==> src/rtl/ram_pkg.sv <==
// ---------------------------------------------------------------------------
// Package: ram_pkg
// Purpose:
//     Shared types and constants for the RAM read-stream engine. Holds the
//     reader state encoding, the output buffer depth and the helper that
//     decides whether another RAM read may be launched without risking an
//     output buffer overflow.
// Contents:
//     rd_state_t      reader FSM state encoding
//     BUF_DEPTH       entries in the output skid buffer
//     OCC_WIDTH       width of the buffer occupancy count
//     slot_available  issue-permission helper
// ---------------------------------------------------------------------------
package ram_pkg;

    typedef enum logic [1:0] {
        RD_IDLE,
        RD_READ,
        RD_DRAIN,
        RD_DONE
    } rd_state_t;

    localparam int BUF_DEPTH = 2;
    localparam int OCC_WIDTH = $clog2(BUF_DEPTH + 1);

    // A new read may launch only if every word already committed (sitting in
    // the buffer or still coming out of the RAM), less the word leaving this
    // cycle, leaves room for one more. A pop is only possible when the buffer
    // holds a word, so the subtraction never underflows.
    function automatic logic slot_available(
        input logic [OCC_WIDTH-1:0] occupancy,
        input logic                 inflight,
        input logic                 pop
    );
        logic [OCC_WIDTH:0] w_committed;
        w_committed = {1'b0, occupancy}
                    + {{OCC_WIDTH{1'b0}}, inflight}
                    - {{OCC_WIDTH{1'b0}}, pop};
        return (w_committed < (OCC_WIDTH + 1)'(BUF_DEPTH));
    endfunction

endpackage

==> src/rtl/stream_skid_buf.sv <==
// ---------------------------------------------------------------------------
// Module: stream_skid_buf
// Purpose:
//     Two-entry FIFO holding {last, data} words returned by the RAM. It soaks
//     up the one-cycle read latency so that the reader can keep issuing reads
//     while the downstream consumer applies backpressure. The head entry is
//     presented directly, so data and last hold steady while stalled.
// Ports:
//     clk          in   clock, all state on rising edge
//     rst_n        in   asynchronous active-low reset
//     i_push       in   write a word this cycle
//     i_push_data  in   word to write
//     i_push_last  in   word is the final beat of its burst
//     o_valid      out  buffer non-empty
//     i_ready      in   consumer accepts the head word
//     o_data       out  head word
//     o_last       out  head word is the final beat
//     o_occupancy  out  number of stored words (0..2)
// ---------------------------------------------------------------------------
module stream_skid_buf
    import ram_pkg::*;
#(
    parameter int DATA_WIDTH = 8
) (
    input  logic                  clk,
    input  logic                  rst_n,
    input  logic                  i_push,
    input  logic [DATA_WIDTH-1:0] i_push_data,
    input  logic                  i_push_last,
    output logic                  o_valid,
    input  logic                  i_ready,
    output logic [DATA_WIDTH-1:0] o_data,
    output logic                  o_last,
    output logic [OCC_WIDTH-1:0]  o_occupancy
);

    logic [DATA_WIDTH-1:0] r_data [0:BUF_DEPTH-1];
    logic                  r_last [0:BUF_DEPTH-1];
    logic                  r_rdPtr;
    logic                  r_wrPtr;
    logic [OCC_WIDTH-1:0]  r_count;
    logic                  w_pop;

    assign o_valid     = (r_count != '0);
    assign w_pop       = o_valid & i_ready;
    assign o_data      = r_data[r_rdPtr];
    assign o_last      = r_last[r_rdPtr];
    assign o_occupancy = r_count;

    // Storage and pointers. Entries are cleared on reset so the head word
    // reads as zero while the buffer is empty after reset.
    always_ff @(posedge clk or negedge rst_n) begin
        if (!rst_n) begin
            for (int i = 0; i < BUF_DEPTH; i++) begin
                r_data[i] <= '0;
                r_last[i] <= 1'b0;
            end
            r_rdPtr <= 1'b0;
            r_wrPtr <= 1'b0;
        end else begin
            if (i_push) begin
                r_data[r_wrPtr] <= i_push_data;
                r_last[r_wrPtr] <= i_push_last;
                r_wrPtr         <= ~r_wrPtr;
            end
            if (w_pop) begin
                r_rdPtr <= ~r_rdPtr;
            end
        end
    end

    // Occupancy count; a simultaneous push and pop leaves it unchanged.
    always_ff @(posedge clk or negedge rst_n) begin
        if (!rst_n) begin
            r_count <= '0;
        end else begin
            case ({i_push, w_pop})
                2'b10:   r_count <= r_count + OCC_WIDTH'(1);
                2'b01:   r_count <= r_count - OCC_WIDTH'(1);
                default: r_count <= r_count;
            endcase
        end
    end

endmodule

==> src/rtl/ram_stream_reader.sv <==
// ---------------------------------------------------------------------------
// Module: ram_stream_reader
// Purpose:
//     Read-side engine for a simple dual-port RAM with a one-cycle registered
//     read. A burst request (base address, length) walks the RAM read port
//     and delivers the words as a valid/ready stream whose final beat carries
//     a last marker. Reads are throttled so the two-entry output buffer can
//     never overflow, which makes full backpressure lossless.
// Ports:
//     clk         in   clock, all state on rising edge
//     rst_n       in   asynchronous active-low reset
//     start       in   burst request, sampled only while idle
//     base_addr   in   first RAM address of the burst
//     length      in   word count, 0..2**ADDR_WIDTH
//     busy        out  burst in progress (READ, DRAIN, DONE)
//     done        out  one-cycle pulse while the burst completes
//     mem_addr_r  out  RAM read address
//     mem_dout    in   RAM read data, valid one cycle after the address
//     m_valid     out  stream valid
//     m_ready     in   stream ready
//     m_data      out  stream word
//     m_last      out  final beat of the burst
// ---------------------------------------------------------------------------
module ram_stream_reader
    import ram_pkg::*;
#(
    parameter int ADDR_WIDTH = 10,
    parameter int DATA_WIDTH = 8
) (
    input  logic                  clk,
    input  logic                  rst_n,
    input  logic                  start,
    input  logic [ADDR_WIDTH-1:0] base_addr,
    input  logic [ADDR_WIDTH:0]   length,
    output logic                  busy,
    output logic                  done,
    output logic [ADDR_WIDTH-1:0] mem_addr_r,
    input  logic [DATA_WIDTH-1:0] mem_dout,
    output logic                  m_valid,
    input  logic                  m_ready,
    output logic [DATA_WIDTH-1:0] m_data,
    output logic                  m_last
);

    localparam logic [ADDR_WIDTH-1:0] ADDR_ONE = ADDR_WIDTH'(1);
    localparam logic [ADDR_WIDTH:0]   REM_ONE  = (ADDR_WIDTH + 1)'(1);
    localparam logic [ADDR_WIDTH:0]   REM_ZERO = '0;

    rd_state_t             r_state;
    rd_state_t             w_nextState;
    logic [ADDR_WIDTH-1:0] r_addr;
    logic [ADDR_WIDTH:0]   r_remaining;
    logic                  r_inflight;
    logic                  r_inflightLast;

    logic                  w_busy;
    logic                  w_done;
    logic                  w_accept;
    logic                  w_issue;
    logic                  w_issueLast;
    logic                  w_pop;
    logic                  w_valid;
    logic                  w_bufLast;
    logic [DATA_WIDTH-1:0] w_bufData;
    logic [OCC_WIDTH-1:0]  w_occupancy;

    assign w_accept    = (r_state == RD_IDLE) && start && (length != REM_ZERO);
    assign w_pop       = w_valid & m_ready;

    // A read launches only while words remain and the buffer, counting the
    // word still on its way out of the RAM, has room for it.
    assign w_issue     = (r_state == RD_READ)
                      && (r_remaining != REM_ZERO)
                      && slot_available(w_occupancy, r_inflight, w_pop);
    assign w_issueLast = w_issue && (r_remaining == REM_ONE);

    // State register.
    always_ff @(posedge clk or negedge rst_n) begin
        if (!rst_n) begin
            r_state <= RD_IDLE;
        end else begin
            r_state <= w_nextState;
        end
    end

    // Next-state and status decode. A zero-length request goes straight to
    // DONE so it still produces a completion pulse but no beats.
    always_comb begin
        w_nextState = r_state;
        w_busy      = 1'b1;
        w_done      = 1'b0;
        case (r_state)
            RD_IDLE: begin
                w_busy = 1'b0;
                if (start) begin
                    w_nextState = (length != REM_ZERO) ? RD_READ : RD_DONE;
                end
            end
            RD_READ: begin
                if (w_issueLast) begin
                    w_nextState = RD_DRAIN;
                end
            end
            RD_DRAIN: begin
                if (w_pop && w_bufLast) begin
                    w_nextState = RD_DONE;
                end
            end
            RD_DONE: begin
                w_done      = 1'b1;
                w_nextState = RD_IDLE;
            end
            default: begin
                w_nextState = RD_IDLE;
            end
        endcase
    end

    // Address and remaining-count registers. The address wraps naturally at
    // the top of the RAM, so a burst may straddle the end of memory.
    always_ff @(posedge clk or negedge rst_n) begin
        if (!rst_n) begin
            r_addr      <= '0;
            r_remaining <= '0;
        end else if (w_accept) begin
            r_addr      <= base_addr;
            r_remaining <= length;
        end else if (w_issue) begin
            r_addr      <= r_addr + ADDR_ONE;
            r_remaining <= r_remaining - REM_ONE;
        end
    end

    // In-flight tracking: the RAM returns the word one edge after the issue,
    // so this flag (and the last tag that travels with it) marks exactly the
    // cycles in which mem_dout must be captured.
    always_ff @(posedge clk or negedge rst_n) begin
        if (!rst_n) begin
            r_inflight     <= 1'b0;
            r_inflightLast <= 1'b0;
        end else begin
            r_inflight     <= w_issue;
            r_inflightLast <= w_issueLast;
        end
    end

    stream_skid_buf #(
        .DATA_WIDTH (DATA_WIDTH)
    ) u_buf (
        .clk         (clk),
        .rst_n       (rst_n),
        .i_push      (r_inflight),
        .i_push_data (mem_dout),
        .i_push_last (r_inflightLast),
        .o_valid     (w_valid),
        .i_ready     (m_ready),
        .o_data      (w_bufData),
        .o_last      (w_bufLast),
        .o_occupancy (w_occupancy)
    );

    assign busy       = w_busy;
    assign done       = w_done;
    assign mem_addr_r = r_addr;
    assign m_valid    = w_valid;
    assign m_data     = w_bufData;
    assign m_last     = w_bufLast;

endmodule

==> config.mk <==
export PLATFORM = asap7
export DESIGN_NAME = ram_stream_reader
export DESIGN_NICKNAME = d
export VERILOG_FILES = /design/src/rtl/ram_pkg.sv /design/src/rtl/stream_skid_buf.sv /design/src/rtl/ram_stream_reader.sv
export SDC_FILE = /design/constraint.sdc
export NUM_CORES = 1
export LEC_CHECK = 0
export ABC_AREA = 1
export BUFFER_PORTS_ARGS = -buffer_cell BUFx2_ASAP7_75t_R
export CAP_MARGIN = 0
export CORE_ASPECT_RATIO = 0.8
export CORE_UTILIZATION = 55
export CORNER = BC
export CTS_BUF_LIST = BUFx4_ASAP7_75t_R
export CTS_CLUSTER_DIAMETER = 20
export DETAILED_ROUTE_END_ITERATION = 7
export HOLD_SLACK_MARGIN = 2.0
export PLACE_DENSITY = 0.88
export SLEW_MARGIN = 20
export SYNTH_ARGS = -nofsm -noshare
export SYNTH_HDL_FRONTEND = slang
export SYNTH_SLANG_ARGS = --single-unit
==> constraint.sdc <==
# times in ps, capacitances in fF
create_clock -name clk -period 230 [get_ports clk]
set_input_delay 23 -clock clk [delete_from_list [all_inputs] [get_ports clk]]
set_output_delay 23 -clock clk [all_outputs]
set_load 5 [all_outputs]
# Yosys cells after proc, flatten, opt, wreduce, memory -nomap -nowiden
# Index checks and enable logic that the tools add are counted.
# classes
n_addsub	6
n_lt_le_gt_ge	4
n_eq_ne	9
muxes	24
bitwise	5
reduce_logical	14
# op_table
op	n
8-bit 2-to-1 mux	4
11-bit 2-to-1 mux	2
11-bit nonzero test	2
10-bit 2-to-1 mux	2
16-bit bitwise mux	1
11-bit by 1-bit == test with 1-bit output, second input constant	1
11-bit by 1-bit subtractor with 11-bit output, second input constant	1
10-bit by 1-bit adder with 10-bit output, second input constant	1
8-bit demux with 1-bit select	1
2-bit 2-to-1 mux	4
2-bit case mux with 4 select lines	1
1-bit logical AND	7
2-bit == test, second input constant	3
1-bit 2-to-1 mux	6
2-bit != test, second input constant	3
2-bit nonzero test	3
2-bit by 1-bit == test with 1-bit output, second input constant	2
2-bit greater-or-equal comparator, second input constant	2
1-bit NOT with 2-bit output	2
2-bit case mux with 2 select lines	1
2-bit by 1-bit adder with 3-bit output	1
3-bit by 2-bit < comparator with 1-bit output, second input constant	1
3-bit AND reduction	1
3-bit by 1-bit subtractor with 3-bit output	1
8 further kinds	9
# totals
register_bits	47
word_cells	74

# Logic depth before layout (Yosys ltp)
# depth
word_depth	8
ltp_mapped	10

# Cells and area by module
# Synthesis repeated with hierarchy kept, for this count alone.
# unflattened
cells_unflattened	358
hier_area_um2	48.070
# by_module_without_submodules
mod	instances	cells_each	area_each_um2
ram_stream_reader	1	255	31.391
stream_skid_buf	1	103	16.680

# Least setup slack after synthesis
# No wires, ideal clock.
# synth_timing
path_kind	reg-to-reg
from	register u_buf.r_count[0], in the netlist u_buf.o_occupancy[0]
to	register r_addr[8], in the netlist mem_addr_r[8]
t_arrival_ps	195.1
setup_slack_ps	19.9
path_stages_with_launch	10
n_path_buf	1
cell_sequence	DFFASRHQNx1 -> NAND2x2 -> AOI21x1 -> OAI21x1 -> NAND2x1 -> NOR2x2 -> NOR2x2 -> BUFx6f -> AOI21x1 -> NAND2x1
# synth_between
elab_chain_len	6
word_cells_on_any_way	7
classes_between	add/sub (2); order compare (1); bitwise (1); reduce/logical (3)
# synth_rtl
element	line_no	rtl
start: declaration	stream_skid_buf.sv:41	logic [OCC_WIDTH-1:0] r_count;
start signal: assignment	stream_skid_buf.sv:78	2'b10: r_count <= r_count + OCC_WIDTH'(1);
start signal: assignment	stream_skid_buf.sv:79	2'b01: r_count <= r_count - OCC_WIDTH'(1);
start signal: assignment	stream_skid_buf.sv:80	default: r_count <= r_count;
2-bit nonzero test	stream_skid_buf.sv:44	assign o_valid = (r_count != '0);
named net m_valid	ram_stream_reader.sv:39	output logic m_valid,
1-bit bitwise AND	ram_stream_reader.sv:68	assign w_pop = w_valid & m_ready;
3-bit by 1-bit subtractor with 3-bit output	ram_pkg.sv:38	- {{OCC_WIDTH{1'b0}}, pop};
3-bit by 2-bit < comparator with 1-bit output	ram_pkg.sv:39	return (w_committed < (OCC_WIDTH + 1)'(BUF_DEPTH));
1-bit logical AND	ram_stream_reader.sv:74	&& slot_available(w_occupancy, r_inflight, w_pop);
2-bit nonzero test (no source line)	n/a	
end signal: assignment	ram_stream_reader.sv:126	r_addr <= base_addr;
end signal: assignment	ram_stream_reader.sv:129	r_addr <= r_addr + ADDR_ONE;
end: declaration	ram_stream_reader.sv:51	logic [ADDR_WIDTH-1:0] r_addr;
# The timed path passes the listed nets, and every way through them passes these cells.
# A chain may end at the register's enable or synchronous reset.

# Worst setup path after layout
# layout_timing
from	register u_buf.r_count[1], in the netlist u_buf.o_occupancy[1]
to	register r_remaining[7]
# layout_between
elab_chain_len	6
word_cells_on_any_way	7
classes_between	add/sub (2); order compare (1); bitwise (1); reduce/logical (3)
# layout_rtl
element	line_no	rtl
branches (longest 2 deep; another with 2-bit by 1-bit adder with 3-bit output)	n/a	
3-bit by 1-bit subtractor with 3-bit output *	ram_pkg.sv:38	
3-bit by 2-bit < comparator with 1-bit output *	ram_pkg.sv:39	
1-bit logical AND *	ram_stream_reader.sv:74	
2-bit nonzero test (no source line) *	n/a	
end signal: assignment	ram_stream_reader.sv:127	r_remaining <= length;
end signal: assignment	ram_stream_reader.sv:130	r_remaining <= r_remaining - REM_ONE;
end: declaration	ram_stream_reader.sv:52	logic [ADDR_WIDTH:0] r_remaining;
# Mark *: on every way between the ends.

==> results by group <==
Timing
  – Slew Viols, Final: 0
  – RSZ-0062 raised after global routing: false
  – Time the worst path needs with I/O delays and setup: 226.3 ps
  – Tightest hold margin: -0.8055 ps
  – Worst rel slew slack: 0.4763
  – Final setup TNS: 0 ps
  – Tightest Pin Transition: 167.6 ps
  – Final worst path period share: 0.9839
  – Fmax: 4.419 GHz
  – Final-report setup violation count: 0
  – Fin. Hold Viols: 1
  – Clock skew: about 3.2 ps

Floorplan
  – Core region area: 78.64 sq um
  – Effective utilization at floorplan: 0.5677
  – Die ar.: 121.4 sq um
  – Core Rows: 29
  – Die height: roughly 10 um
  – I/O pin total: 55
  – Horizontal die dimension: 12.07 um

Power
  – Net switching power: 0.001042 W
  – Switching part of the total power: 0.4760
  – Fraction of power consumed by sequential logic: 0.305
  – Power Internal: between 0.001 and 0.0015 W
  – Clock share of power: 0.073
  – Largest vdd supply drop: 11.19 mV
  – Cell leakage power: about 27 nW
  – Power share of the combinational group: 0.622
  – Pwr/cell area: around 40,000 mW/mm^2
  – Total power draw: approximately 0.0022 W

Detailed routing
  – Post-detailed-route count of antenna-violating nets: 0
  – Residual DRC count: 0
  – First-pass iteration count of the detailed router: 4
  – Post-detailed-route via-to-cell ratio: roughly 6.2
  – Detail-routed net length per standard cell: approximately 1.6 um
  – DR vias: 3,130
  – 1st-iter DRT viols: 80
  – Final wirelength: about 800 um

Setup path
  – Critical path required time: between 200 and 300 ps
  – CP Depth: 8
  – CP Cell Sequence: INVx1 > AND3x1 > OAI21x1 > NAND2x1 > NOR2x2 > BUFx3 > AO21x1 > NAND2x1
  – Max stage delay cell, worst path: DFFASRHQNx1
  – Last element of the critical path: r_remaining[7]$_DFFE_PN0P_
  – Critical path's largest stage delay: between 50 and 60 ps
  – Critical path launch point type: flip-flop
  – Worst reg2reg path startpoint: u_buf.o_occupancy[1]$_DFFE_PN0P_
  – Critical path type: reg -> reg
  – Number of buffer and inverter stages on the critical path: 2
  – Category of cells accounting for the largest share of critical-path delay: simple AND/OR/NAND/NOR gates
  – Source of the critical timing path: u_buf.o_occupancy[1]$_DFFE_PN0P_
  – Category of the worst setup path capture point: flip-flop
  – Worst reg-to-reg path cell count: 8
  – Reg-to-reg slack, setup: roughly 3.7 ps
  – Maximum fanout count along the critical path: 18
  – Crit path DAT: 255 ps
  – Most prevalent standard cell on the critical path: NAND2x1
  – Reg2Reg Capture Point: r_remaining[7]$_DFFE_PN0P_

GRT
  – Number of global-route vias before repair: roughly 3,000
  – Tot GR Track Use: 0.08473
  – Largest net degree at the start of global routing: 48
  – Global-route wire length before repair: roughly 1400 um
  – Final global-route overflow total: 0

Clocking
  – Cts hold-fix bufs: 18
  – Number of clock sinks seen by CTS: 47
  – Worst skew pair latency: 43 ps
  – H-tree levels: 2
  – Clock buffers created by TritonCTS: 5
  – CTS tree: built
  – Number of gates given a new drive strength after cts: 0
  – Max clock buf depth: 2
  – Root Buffer Master: BUFx4
  – Post-CTS setup buffer count: 0
  – Clock edge transition at the registers on the reported setup and hold paths: around 20 ps

Final layout
  – Antenna fix cells: 0
  – FF+latch area: 17.82 sq um
  – Area Overhead vs Synth: 21.98%
  – Fraction of layout instances using a drive strength above 1: 0.3326
  – Number of fill cells in the layout: 392
  – Number of nets in the layout: ~480
  – Combined area of the multi-input logic cells: about 24 sq um

Synthesis
  – Synthesis Warnings: 1
  – Async set-or-reset flop fraction in the synthesized netlist: 1.000
  – Area share of the leading cell type in the synthesized netlist: 0.3991
  – Sequential area share after synthesis: 0.3991
  – Dominant cell type by area after synthesis: DFFASRHQNx1
  – Synthesized area divided by synthesized cell count: 0.1399 sq um
  – Count of state elements after synthesis: 47
  – Number of distinct library cell variants in the gate-level netlist after synthesis: 25
  – Number of instances in the synthesized netlist: 319
  – Synth top area cells: DFFASRHQNx1, NAND2x1, AOI21x1
  – Post-synth design cell area: ~45 sq um
  – Leading register cell type out of synthesis: DFFASRHQNx1

Placement
  – HPWL after detailed placement: approximately 620 um
  – # port buffers: 54
  – Routability cong.: ~0.57

Min path
  – Worst hold path type: in -> async

Flow run
  – Max-cap viol count: 0

Status
  – Failing checks: negative hold slack
  – Outcome: finished with violations
## cell usage in the layout, fill, tap and decap left out, types with 2 or more instances in the layout
cell type | netlist | layout
NAND3x1 | 10 | 10
NOR2x2 | 3 | 3
XOR2x2 | 15 | 15
INVx1 | 37 | 37
DFFASRHQNx1 | 47 | 47
TIEHIx1 | 1 | 47
NOR3x1 | 5 | 5
NAND2x2 | 4 | 4
OA21x2 | 16 | 16
BUFx3 | 1 | 8
AND2x2 | 14 | 14
NOR2x1 | 28 | 28
AND3x1 | 8 | 8
AO21x1 | 7 | 7
AOI22x1 | 3 | 3
BUFx6f | 2 | 2
AOI21x1 | 31 | 31
BUFx4 | 0 | 6
NAND2x1 | 53 | 53
INVx3 | 1 | 2
INVx2 | 3 | 3
OAI21x1 | 20 | 20
BUFx2 | 7 | 73
## worst min path at each step
stage | end | cells past startpoint | start
global placement | mem_addr_r[1]$_DFFE_PN0P_ | 3 | base_addr[1]
CTS | mem_addr_r[9]$_DFFE_PN0P_ | 4 | base_addr[9]
detailed placement | mem_addr_r[1]$_DFFE_PN0P_ | 3 | base_addr[1]
finish | u_buf.r_data[11]$_DFFE_PN0P_ | 1 | rst_n
floorplan | mem_addr_r[0]$_DFFE_PN0P_ | 0 | rst_n
global route | mem_addr_r[8]$_DFFE_PN0P_ | 4 | base_addr[8]
## registers in the layout, indices dropped and copies added (netlist names)
name,cells
r_state,2
u_buf.r_data,16
r_inflight,1
r_remaining,11
mem_addr_r,10
u_buf.o_occupancy,2
u_buf.r_last,2
r_inflightLast,1
u_buf.r_wrPtr,1
u_buf.r_rdPtr,1
## cells in the mapped netlist, types with 4 or more instances
master / count
AOI21x1: 31
NAND2x1: 53
AND2x2: 14
XOR2x2: 15
NAND2x2: 4
AO21x1: 7
NAND3x1: 10
INVx1: 37
DFFASRHQNx1: 47
BUFx2: 7
AND3x1: 8
NOR3x1: 5
OAI21x1: 20
OA21x2: 16
NOR2x1: 28
## cell type report
cell class                 instances  area share
inverter                          41     0.03427
clock inverter                     1    0.001339
tap                               58     0.03106
multi-input combinational        220      0.4412
clock buffer                       6     0.01124
tie                               47     0.03775
timing repair buffer              83      0.1159
sequential                        47      0.3272
## kinds of logic after synthesis
kind of cell           count (synthesis)  synth area share
AO/OA/AOI/OAI                         77            0.1933
AND/OR/NAND/NOR                      127            0.2874
other                                  1         0.0009798
buffers and inverters                 51           0.06172
flip-flops                            47            0.3991
XOR/XNOR                              16           0.05748
## power groups by stage
stage,combinational [W],sequential (W),clock (W)
after floorplan,0.00116,0.000647,0
after detailed placement,0.00135,0.000675,0
after global routing,0.00141,0.000676,0.000169
final,0.00136,0.000667,0.000161
after global placement,0.00134,0.000671,0
after CTS,0.00136,0.000667,0.000162
## metal layers
metal | up-vias | wire, um | GRT usage
M1 | 1213 | - | -
M2 | 1692 | 293 | 0.1885
M3 | 182 | 398 | 0.1728
M4 | 43 | 81 | 0.02586
M5 | 0 | 31 | 0.02655
M6 | 0 | 0 | 0
M7 | - | 0 | 0
## per-stage QoR
step | cells | utilization | cell area, sq um | setup slack (ps)
4_1_cts | 502 | 0.6915 | 54.38 | 9.392
5_1_grt | 503 | 0.6924 | 54.46 | 0.1932
2_1_floorplan | 365 | - | 46.66 | 19.86
6_report | 503 | 0.6924 | 54.46 | 3.701
3_3_place_gp | 477 | 0.6661 | 52.39 | 17.78
3_5_place_dp | 477 | 0.6661 | 52.39 | 13.83
Note: power is estimated with default switching activity, not from simulation.
